`src/rtl/mealy_pkg.sv`:
```
// rtl/mealy_pkg.sv - shared 2-bit Mealy pattern-detector types and transition functions
package mealy_pkg;

  typedef enum logic [1:0] {
    S_IDLE = 2'b00,
    S_ONE  = 2'b01,
    S_TWO  = 2'b11,
    S_RUN  = 2'b10
  } state_t;

  // Next state: a zero always returns to idle; ones walk idle->one->two->run and stay in run.
  function automatic state_t mealy_next(input state_t s, input logic b);
    state_t n;
    if (!b) begin
      n = S_IDLE;
    end else begin
      case (s)
        S_IDLE:  n = S_ONE;
        S_ONE:   n = S_TWO;
        S_TWO:   n = S_RUN;
        default: n = S_RUN;
      endcase
    end
    return n;
  endfunction

  // Detection fires on a zero that terminates a run of one or more ones.
  function automatic logic mealy_out(input state_t s, input logic b);
    return ~b & (s != S_IDLE);
  endfunction

endpackage

```
`src/rtl/rr_arbiter.sv`:
```
// rtl/rr_arbiter.sv - round-robin one-hot arbiter with its own last-grant pointer
module rr_arbiter #(
  parameter int NCH = 4,
  parameter int CW  = $clog2(NCH)
) (
  input  logic           clk,
  input  logic           reset,
  input  logic [NCH-1:0] req,
  output logic [NCH-1:0] gnt
);

  logic [CW-1:0] last_grant;
  logic [CW-1:0] gidx;
  logic [CW-1:0] pos;
  logic          found;

  // Scan requesters starting just after the last winner; first hit wins.
  always_comb begin
    gnt   = '0;
    gidx  = '0;
    pos   = '0;
    found = 1'b0;
    for (int k = 1; k <= NCH; k++) begin
      pos = CW'((int'(last_grant) + k) % NCH);
      if (!found && req[pos]) begin
        found     = 1'b1;
        gnt[pos]  = 1'b1;
        gidx      = pos;
      end
    end
    if (reset) begin
      gnt = '0;
    end
  end

  // Pointer moves only when something was granted; reset parks it so channel 0 leads.
  always_ff @(posedge clk) begin
    if (reset) begin
      last_grant <= CW'(NCH - 1);
    end else if (found) begin
      last_grant <= gidx;
    end
  end

endmodule

```
`src/rtl/mealy_ctx_scheduler.sv`:
```
// rtl/mealy_ctx_scheduler.sv - one shared Mealy detector time-sliced across NCH bit streams
module mealy_ctx_scheduler
  import mealy_pkg::*;
#(
  parameter int NCH  = 4,
  parameter int CW   = $clog2(NCH),
  parameter int CNTW = 8
) (
  input  logic                clk,
  input  logic                reset,
  input  logic [NCH-1:0]      req_valid,
  input  logic [NCH-1:0]      req_bit,
  input  logic [NCH-1:0]      clr_ch,
  output logic [NCH-1:0]      grant,
  output logic                hit_valid,
  output logic [CW-1:0]       hit_ch,
  output logic [NCH*2-1:0]    state_flat,
  output logic [NCH*CNTW-1:0] cnt_flat
);

  localparam logic [CNTW-1:0] CNT_MAX = {CNTW{1'b1}};

  state_t          ctx   [NCH];
  state_t          ctx_d [NCH];
  logic [CNTW-1:0] cnt   [NCH];
  logic [CNTW-1:0] cnt_d [NCH];

  logic [NCH-1:0]  elig;
  logic [CW-1:0]   gidx;
  logic            any_gnt;
  state_t          sel_s;
  logic            sel_b;
  state_t          sel_next;
  logic            sel_out;

  // A channel being cleared sits out this cycle so the clear never races its bit.
  assign elig = req_valid & ~clr_ch;

  rr_arbiter #(.NCH(NCH), .CW(CW)) u_arb (
    .clk   (clk),
    .reset (reset),
    .req   (elig),
    .gnt   (grant)
  );

  // Encode the one-hot grant and route the winner's context through the shared detector.
  always_comb begin
    gidx = '0;
    for (int i = 0; i < NCH; i++) begin
      if (grant[i]) gidx = CW'(i);
    end
    any_gnt  = |grant;
    sel_s    = ctx[gidx];
    sel_b    = req_bit[gidx];
    sel_next = mealy_next(sel_s, sel_b);
    sel_out  = mealy_out(sel_s, sel_b);
  end

  // Next contexts/counters: clear wins, otherwise only the granted channel advances.
  always_comb begin
    for (int i = 0; i < NCH; i++) begin
      ctx_d[i] = ctx[i];
      cnt_d[i] = cnt[i];
      if (clr_ch[i]) begin
        ctx_d[i] = S_IDLE;
        cnt_d[i] = '0;
      end else if (grant[i]) begin
        ctx_d[i] = sel_next;
        if (sel_out && cnt[i] != CNT_MAX) cnt_d[i] = cnt[i] + 1'b1;
      end
    end
  end

  // Context/counter store and the one-cycle hit register.
  always_ff @(posedge clk) begin
    if (reset) begin
      for (int i = 0; i < NCH; i++) begin
        ctx[i] <= S_IDLE;
        cnt[i] <= '0;
      end
      hit_valid <= 1'b0;
      hit_ch    <= '0;
    end else begin
      for (int i = 0; i < NCH; i++) begin
        ctx[i] <= ctx_d[i];
        cnt[i] <= cnt_d[i];
      end
      hit_valid <= any_gnt & sel_out;
      if (any_gnt) hit_ch <= gidx;
    end
  end

  // Flatten the per-channel arrays onto the status buses.
  always_comb begin
    state_flat = '0;
    cnt_flat   = '0;
    for (int i = 0; i < NCH; i++) begin
      state_flat[2*i +: 2]     = ctx[i];
      cnt_flat[CNTW*i +: CNTW] = cnt[i];
    end
  end

endmodule
```
`config.mk`:
```
export PLATFORM = asap7
export DESIGN_NAME = mealy_ctx_scheduler
export DESIGN_NICKNAME = d
export VERILOG_FILES = /design/src/rtl/mealy_pkg.sv /design/src/rtl/rr_arbiter.sv /design/src/rtl/mealy_ctx_scheduler.sv
export SDC_FILE = /design/constraint.sdc
export NUM_CORES = 1
export LEC_CHECK = 0
export ABC_AREA = 1
export ABC_CLOCK_PERIOD_IN_PS = 610
export BUFFER_PORTS_ARGS = -buffer_cell BUFx2_ASAP7_75t_R
export CAP_MARGIN = 20
export CORE_MARGIN = 1
export CORE_UTILIZATION = 50
export CORNER = TC
export DETAILED_ROUTE_END_ITERATION = 6
export PLACE_DENSITY = 0.72
export SETUP_SLACK_MARGIN = 2.0
export SLEW_MARGIN = 30
export SYNTH_ARGS = -nofsm -noshare
export SYNTH_HDL_FRONTEND = slang
export SYNTH_SLANG_ARGS = --single-unit
```
`constraint.sdc`:
```
# times in ps, capacitances in fF
create_clock -name clk -period 610 [get_ports clk]
set_input_delay 0 -clock clk [delete_from_list [all_inputs] [get_ports clk]]
set_output_delay 0 -clock clk [all_outputs]
set_load 5 [all_outputs]
```
# Word-level counts from Yosys, hierarchy flattened
# Memory sizes are Yosys's and may differ from the RTL's.
# Index checks and enable logic that the tools add are counted.
dict set report totals {
  ff_bits 5
  ram_bits 40
  input_bits 14
  word_cells 127
  memories 2
}
dict set report op_classes {
  n_addsub 8
  n_lt_le_gt_ge 9
  eq_ne 5
  mux 67
  bitwise 16
  n_reduce_logical 17
}
# name words word_bits rd rd_clocked_by_memory_dff write_ports line
set memory_table {}
lappend memory_table {cnt 4 8 4 0 4 mealy_ctx_scheduler.sv:25} ;# logic [CNTW-1:0] cnt [NCH];
lappend memory_table {ctx 4 2 5 0 4 mealy_ctx_scheduler.sv:23} ;# state_t ctx [NCH];
# op n
set ops {}
lappend ops {{$mux W8} 16}
lappend ops {{$mux W2} 19}
lappend ops {{$add A8 B1 Y8 const B} 4}
lappend ops {{$ne A8 B8 Y1 const B} 4}
lappend ops {{$mux W4} 5}
lappend ops {{$mux W1} 17}
lappend ops {{$lt A2 B3 Y1 const B} 5}
lappend ops {{$or A4 B4 Y4} 3}
lappend ops {{$logic_and A1 B1 Y1} 11}
lappend ops {{$bmux W1 S2} 5}
lappend ops {{$demux W1 S2} 4}
lappend ops {{$ge A2 B1 Y1 const B} 4}
lappend ops {{$or A1 B1 Y1} 8}
lappend ops {{$add A2 B1 Y2 const B} 2}
lappend ops {{$add A2 B2 Y2 const B} 2}
lappend ops {{$and A4 B4 Y4} 1}
lappend ops {{$not A4 Y4} 1}
lappend ops {{$pmux W2 S2} 1}
lappend ops {{$reduce_or A4 Y1} 1}
lappend ops {{$logic_not A1 Y1} 3}
lappend ops {{$and A1 B1 Y1} 2}
lappend ops {{$eq A2 B1 Y1 const B} 1}
lappend ops {{$logic_not A2 Y1} 1}
lappend ops {{$reduce_bool A2 Y1} 1}
lappend ops {{$not A1 Y1} 1}

# Longest topological paths before layout
# Gate-level depths: netlist of the first run.
dict set report logic_depth {
  word_depth 27
  ltp_mapped 19
  mapped_depth_nobuf 16
}

# By module
# Synthesis of the first run repeated with hierarchy kept, for this count alone.
dict set report hier_totals {
  cells_unflattened 418
  area_unflattened_um2 53.159
}
# mod n_inst cells_per_inst area_per_inst_um2
set modules_own_cells {}
lappend modules_own_cells {mealy_ctx_scheduler 1 337 43.696}
lappend modules_own_cells {rr_arbiter 1 81 9.462}

# Worst setup path before layout of the first run
# No wires, ideal clock.
dict set report synth_path {
  path_type {register to register}
  from {reg u_arb.last_grant[0]}
  to {mem cnt[2][0]}
  arrival_time_ps 424.1
  setup_slack_ps 165.6
  stages_incl_launch_ff 20
  n_path_buf 4
  synth_period_minus_slack_ps 444.4
  cell_sequence {DFFHQNx1 BUFx12f INVx6 BUFx12f NAND2x2 NOR2x2 NOR2x2 NAND2x2 NOR3x1 NAND3x1 AOI21x1 BUFx12f OAI21x1 INVx1 OAI21x1 NAND2x1 OAI21x1 BUFx6f OAI21x1 AOI21x1}
}
# item line
set synth_rtl {}
lappend synth_rtl {{from (decl)} rr_arbiter.sv:12} ;# logic [CW-1:0] last_grant;
lappend synth_rtl {{from (signal assigned)} rr_arbiter.sv:39} ;# last_grant <= CW'(NCH - 1);
lappend synth_rtl {{from (signal assigned)} rr_arbiter.sv:41} ;# last_grant <= gidx;
lappend synth_rtl {{to (decl)} mealy_ctx_scheduler.sv:25}

==> results of run 1 <==
[synth_stat cells]
master / count
AND2x2: 18
AND2x4: 1
AND3x1: 9
AO21x1: 20
AOI21x1: 68
AOI221x1: 2
BUFx12f: 7
BUFx2: 4
BUFx6f: 5
DFFHQNx1: 45
INVx1: 61
INVx2: 18
INVx6: 1
NAND2x1: 25
NAND2x2: 7
NAND3x1: 37
NOR2x1: 35
NOR2x2: 8
NOR3x1: 8
OA21x2: 2
OAI21x1: 51
OAI22x1: 1
OR3x1: 2
OR4x1: 1
XNOR2x1: 1
XOR2x2: 18
[registers in the layout, indices dropped and copies added, names as in the netlist]
signal            flops
hit_ch                2
u_arb.last_grant      2
ctx                   8
cnt                  32
hit_valid             1
[metrics by stage]
| step | setup WS [ps] | hold slack [ps] | instance area, um^2 |
|---|---|---|---|
| floorplan | 166 | 26.3 | 56.7 |
| global placement | 61.2 | 32.5 | 60.9 |
| detailed placement | 55.8 | 33.1 | 60.9 |
| CTS | 53.3 | 1.92 | 62.1 |
| global route | 23.7 | 3.95 | 62.1 |
| finish | 41.9 | 2.30 | 62.1 |
[worst max-delay path by stage]
stage,startpoint,end,slack (ps),depth (start not counted)
final,u_arb.last_grant[1],cnt[0][2],42,16
after global routing,u_arb.last_grant[1],cnt[0][2],24,16
after CTS,u_arb.last_grant[1],cnt[2][3],53,16
after detailed placement,u_arb.last_grant[1],cnt[2][3],56,16
after global placement,u_arb.last_grant[1],cnt[2][4],61,16
after floorplan,u_arb.last_grant[0],cnt[2][0],166,19
[routing by layer]
metal	up-vias	global-route usage [%]	share of wire (%)
M3	153	15.4	49
M1	1589	-	-
M7	-	0	0
M2	2151	18.8	42
M4	38	1.89	6.1
M6	0	0	0
M5	0	2.13	3.2
[logic make-up after synthesis]
kind of cell           share of synthesized area, %
AND/OR/NAND/NOR                                30.8
AO/OA/AOI/OAI                                  28.9
buffers and inverters                          11.8
flip-flops                                     23.1
XOR/XNOR                                       5.40
[report_power, final]
| group | leakage (nW) | total [mW] | internal (mW) | switching (mW) |
|---|---|---|---|---|
| logic | 41.8 | 0.339 | 0.0907 | 0.249 |
| clock network | 0.867 | 0.0491 | 0.0173 | 0.0318 |
| registers | 9.87 | 0.110 | 0.0991 | 0.0109 |
| total | 52.6 | 0.498 | 0.207 | 0.291 |
[layout make-up]
cell class	instances	area (um^2)
clock inverter	2	0.394
fill	597	49.4
multi-input combinational	314	36.9
inverter	80	3.83
sequential	45	13.1
tap	78	2.27
clock buffer	6	0.569
timing repair buffer	67	5.00
[critical path, delay by kind of cell, from the launching register on]
kind | cells | cell delay [ps]
simple gates | 8 | 171
compound gates | 5 | 136
buf+inv | 3 | 119
flops | 1 | 106
[repair_timing]
item / 4_1_cts / 5_1_grt
endpoints found under the hold margin: 1 / 0
hold buffers: 3 / 0
setup buffers: 0 / 0
resized for setup: 0 / 0
==> flow_metrics.py, run 1 <==
metrics = {
    "logic_synthesis": {
        "synth_area_leader_cell": "DFFHQNx1",
        "ys_ff_latch": 45,
        "syn_avg_cell_area_um2": 0.125,
        "synthCells": 455,
        "synth.distinct_cells": 26,
        "yosysWarnings": 1,
        "synth-seq-area-share_pct": 23.1,
        "syn_nets": 469,
        "synth_area_leaders": "DFFHQNx1 (23%), AOI21x1 (14%), OAI21x1 (10%)",
        "synthesis.area_um2": 56.7,
        "yosys.area.top_type_share_pct": 23.1,
    },
    "sta": {
        "period_needed_ps": 568,
        "skew_ps": 5.40,
        "rsz0062_at_grt": "false",
        "timing_hold_violations_final": 0,
        "finalSetupViolations": 0,
        "period_share_pct": 93.1,
        "slew_violations": 0,
        "tns_ps": 0,
        "max_freq_mhz": 1760,
        "tightestPinTransition_ps": 153,
        "relSlewSlack_pct": 52.3,
    },
    "floorplan": {
        "die_area_um2": 160,
        "die_w_um": 12.6,
        "ioPinCount": 61,
        "fp-row-count": 39,
        "die_y_um": 12.6,
        "core_um2": 111,
        "start_util_pct": 50.9,
    },
    "clock_tree": {
        "cts_root_buffer": "BUFx2",
        "clkSinkCount": 45,
        "clock_path_buffers": 2,
        "clock_latency_ps": 57,
        "cts-buffers-inserted": 5,
        "cts.clk_slew.worst_paths_ps": 47,
        "cts-htree-levels": 2,
        "tritoncts": "built",
    },
    "routing": {
        "drt-initial-drc-count": 43,
        "drc_errors": 0,
        "vias": 3931,
        "drtPass1Iterations": 3,
        "ant_nets": 0,
        "wl_per_cell_um": 1.72,
        "m3_length_um": 496,
        "drt-total-wl_mm": 1.02,
        "wl_m2_um": 423,
        "m4_length_um": 62,
        "vias_per_cell": 6.64,
    },
    "global_routing": {
        "grt.overflow.total": 0,
        "grt_pass1_vias": 3747,
        "grt_max_degree": 38,
        "grt_usage_pct": 7.84,
        "grt_pass1_wl_mm": 1.71,
    },
    "finish": {
        "diodes": 0,
        "syn_to_final_growth_pct": 9.49,
        "post-route-util_pct": 55.7,
        "final_layout_size_suffix_gt1_share_pct": 28.8,
        "instances_no_fill": 592,
        "num-nets-final": 527,
        "final_cell_mix": "AOI21x1 (68), BUFx2 (68), INVx1 (61), OAI21x1 (51), DFFHQNx1 (45)",
    },
    "power_and_ir_drop": {
        "ir_drop_uv": 3100,
        "p_leak_nw": 52.6,
        "total_power_uw": 498,
        "powerDensity_mw_per_mm2": 8030,
    },
    "worst_setup_path": {
        "timing.rr.start": "u_arb.last_grant[1]",
        "cp_slowest_cell": "DFFHQNx1",
        "cpPeakStageDelay_ps": 106,
        "crit_type": "reg -> reg",
        "cp_max_fo": 37,
        "endpoint_kind": "flop",
        "crit_required_ps": 656,
        "ff2ff_path_depth": 16,
        "r2r_slack_ps": 42,
        "path_cells": "INVx2, NAND2x2, NOR2x1, NOR2x2, NAND2x2, NOR3x1, NAND3x1, AOI21x1, BUFx3, AOI21x1, AOI21x1, NOR2x1, AOI21x1, BUFx6f, AO21x1, NOR2x1",
        "crit_top_cell": "AOI21x1",
        "arrival_ps": 615,
        "worst_setup_path_start_kind": "flop",
        "r2r_end": "cnt[0][2]",
    },
    "place": {
        "port-buffer-count": 60,
        "dp_hpwl_um": 810,
        "gp_congestion": 0.530,
        "dp_cells": 581,
    },
    "min_path": {
        "holdPathEnd": "cnt[0][5]",
        "hold_start": "clr_ch[0]",
        "hp-class": "in -> reg",
        "min_path_cells": 4,
    },
    "run_status": {
        "status": "finished, final reports clean",
    },
    "flow_run": {
        "maxCapViolations": 0,
    },
}
No activity file was read; power rests on OpenSTA's default activity.
==> run 2: changes to the inputs <==
--- a/config.mk
+++ b/config.mk
@@ -13,9 +13,11 @@
 export CORE_UTILIZATION = 50
 export CORNER = TC
 export DETAILED_ROUTE_END_ITERATION = 6
-export PLACE_DENSITY = 0.72
+export PLACE_DENSITY = 0.73
 export SETUP_SLACK_MARGIN = 2.0
 export SLEW_MARGIN = 30
 export SYNTH_ARGS = -nofsm -noshare
 export SYNTH_HDL_FRONTEND = slang
+export SYNTH_HIERARCHICAL = 1
+export SYNTH_MINIMUM_KEEP_SIZE = 0
 export SYNTH_SLANG_ARGS = --single-unit
==> flow_metrics.py, run 2 <==
metrics = {
    "worst_setup_path": {
        "crit_top_cell": "NOR2x1",
        "cp_slowest_cell": "DFFHQNx1",
        "crit_required_ps": 655,
        "worst_setup_path_start_kind": "flop",
        "cp_max_fo": 33,
        "crit_type": "reg -> reg",
        "arrival_ps": 605,
        "endpoint_kind": "flop",
        "cpPeakStageDelay_ps": 90,
        "path_cells": "INVx1, OAI21x1, NAND2x2, NAND2x1, OAI21x1, NOR2x1, AOI21x1, INVx4, AOI21x1, NOR2x1, NOR2x1, NOR2x1, AOI21x1, BUFx6f, AND3x4",
    },
    "flow_run": {
        "maxCapViolations": 0,
    },
    "place": {
        "gp_congestion": 0.532,
        "port-buffer-count": 60,
        "dp_hpwl_um": 751,
        "pre_cts_ws_ps": 62.4,
    },
    "power_and_ir_drop": {
        "powerDensity_mw_per_mm2": 7150,
        "ir_drop_uv": 2930,
        "p_leak_nw": 50.7,
    },
    "clock_tree": {
        "tritoncts": "built",
        "cts.clk_slew.worst_paths_ps": 46,
        "clock_path_buffers": 2,
        "cts-htree-levels": 2,
        "clkSinkCount": 45,
        "postCtsResizedCells": 0,
        "cts-buffers-inserted": 5,
        "hold_buffers": 4,
        "cts_setup_buffers": 0,
        "clock_latency_ps": 58,
        "cts_root_buffer": "BUFx2",
    },
    "min_path": {
        "hp-class": "in -> reg",
    },
    "sta": {
        "tightestPinTransition_ps": 127,
        "tns_ps": 0,
        "timing_hold_violations_final": 0,
        "skew_ps": 7.19,
        "relSlewSlack_pct": 60.4,
        "setup_slack_ps": 50.5,
        "max_freq_mhz": 1790,
        "slew_violations": 0,
        "period_share_pct": 91.7,
        "finalSetupViolations": 0,
        "period_needed_ps": 559,
        "rsz0062_at_grt": "false",
    },
    "floorplan": {
        "start_util_pct": 51.9,
        "die_w_um": 12.3,
        "core_um2": 102,
        "fp-row-count": 37,
        "die_area_um2": 152,
        "die_y_um": 12.3,
        "ioPinCount": 61,
    },
    "finish": {
        "regMostFlops": "cnt",
        "num-nets-final": 490,
        "final_common_cell": "BUFx2",
        "top_regs": "cnt: 32 flops, ctx: 8 flops",
        "multi_input_area_um2": 33.8,
        "final_cell_mix": "BUFx2 (71), INVx1 (64), AOI21x1 (54), OAI21x1 (45), DFFHQNx1 (45)",
        "diodes": 0,
        "fill_cells": 583,
        "syn_to_final_growth_pct": 10.1,
        "seq_area_um2": 13.1,
        "final_layout_size_suffix_gt1_share_pct": 29.8,
        "largest_reg_flops": 32,
    },
    "logic_synthesis": {
        "synth.distinct_cells": 30,
        "ys_ff_latch": 45,
        "syn_nets": 432,
        "synth-compound-area-share_pct": 25.6,
        "synthCells": 418,
        "synth-adder-area-share_pct": 0,
        "synthesis.area_um2": 53.2,
        "yosysMostFrequentCell": "INVx1",
        "synth_area_leaders": "DFFHQNx1 (25%), AOI21x1 (12%), NAND3x1 (11%)",
        "ys.flop_type": "DFFHQNx1",
        "synth_area_leader_cell": "DFFHQNx1",
        "yosys.area.top_type_share_pct": 24.7,
        "async_reset_ff_share_pct": 0,
        "synth_common_cells": "INVx1 (64), AOI21x1 (54), DFFHQNx1 (45), OAI21x1 (45), NOR2x1 (44)",
        "synth_xor_area_share_pct": 7.84,
        "synth-seq-area-share_pct": 24.7,
        "synth-simple-area-share_pct": 30.2,
        "synth_comb_area_leader": "simple AND/OR/NAND/NOR gates",
        "syn_avg_cell_area_um2": 0.127,
        "yosysWarnings": 33,
    },
    "global_routing": {
        "grt_max_degree": 34,
        "grt_pass1_vias": 3440,
        "grt.overflow.total": 0,
        "grt_pass1_wl_mm": 1.58,
        "grt_usage_pct": 7.89,
    },
    "run_status": {
        "status": "finished, final reports clean",
    },
    "routing": {
        "drt-initial-drc-count": 33,
        "drt-total-wl_um": 932,
        "vias_per_cell": 6.42,
        "drc_errors": 0,
        "drtPass1Iterations": 4,
        "wl_per_cell_um": 1.69,
        "ant_nets": 0,
        "vias": 3539,
    },
}
-- run 2: worst max-delay path: cells and delay by family, from the launching register on --
| kind | cells | cell delay [ps] |
|---|---|---|
| AND/OR/NAND/NOR | 7 | 170 |
| AO/OA/AOI/OAI | 5 | 152 |
| buffers and inverters | 3 | 122 |
| flip-flops | 1 | 90 |
-- run 2: final cells by class --
| class | instances | area share [%] |
|---|---|---|
| sequential | 45 | 22.4 |
| multi-input combinational | 283 | 57.7 |
| timing repair buffer | 69 | 8.91 |
| clock buffer | 8 | 1.62 |
| inverter | 72 | 5.63 |
| tap | 74 | 3.69 |
-- run 2: cells by family (layout without fill, tap and decap cells) --
group | Yosys count | after routing
AND/OR/NAND/NOR | 137 | 137
AO/OA/AOI/OAI | 120 | 120
buffers and inverters | 90 | 149
flip-flops | 45 | 45
XOR/XNOR | 26 | 26
-- run 2: stage by stage --
step / area (um^2) / total power, mW / utilization [%] / hold slack, ps / std cells
4_1_cts: 58.6 / 0.420 / 57.1 / 1.41 / 551
3_5_place_dp: 57.3 / 0.365 / 55.9 / 33.9 / 539
6_report: 58.6 / 0.419 / 57.1 / 1.99 / 551
3_3_place_gp: 57.3 / 0.365 / 55.9 / 33.4 / 539
2_1_floorplan: 53.2 / 0.378 / - / -2.82 / 418
5_1_grt: 58.6 / 0.435 / 57.1 / 2.64 / 551
-- run 2: layer usage --
layer	track usage [%]	wire length, um	vias up	part of all wire (%)
M3	15.4	450	158	48
M7	0	0	-	0
M1	-	-	1452	-
M5	2.47	33	0	3.5
M4	2.34	73	36	7.8
M6	0	0	0	0
M2	18.3	375	1893	40
-- run 2: worst paths after layout --
path,start,end,slack [ps],cells past startpoint
worst max-delay path,u_arb/last_grant[1],hit_valid,51,15
worst min-delay path,req_bit[0],ctx[1][0],2,5
worst max register to register,u_arb/last_grant[1],hit_valid,51,15
worst min register to register,cnt[2][7],cnt[2][7],53,1
-- run 2: report_power, final --
| group | internal (mW) | switching, mW |
|---|---|---|
| Clock | 0.0278 | 0.0294 |
| Combinational | 0.0696 | 0.189 |
| Sequential | 0.0973 | 0.00523 |
| Total | 0.195 | 0.224 |
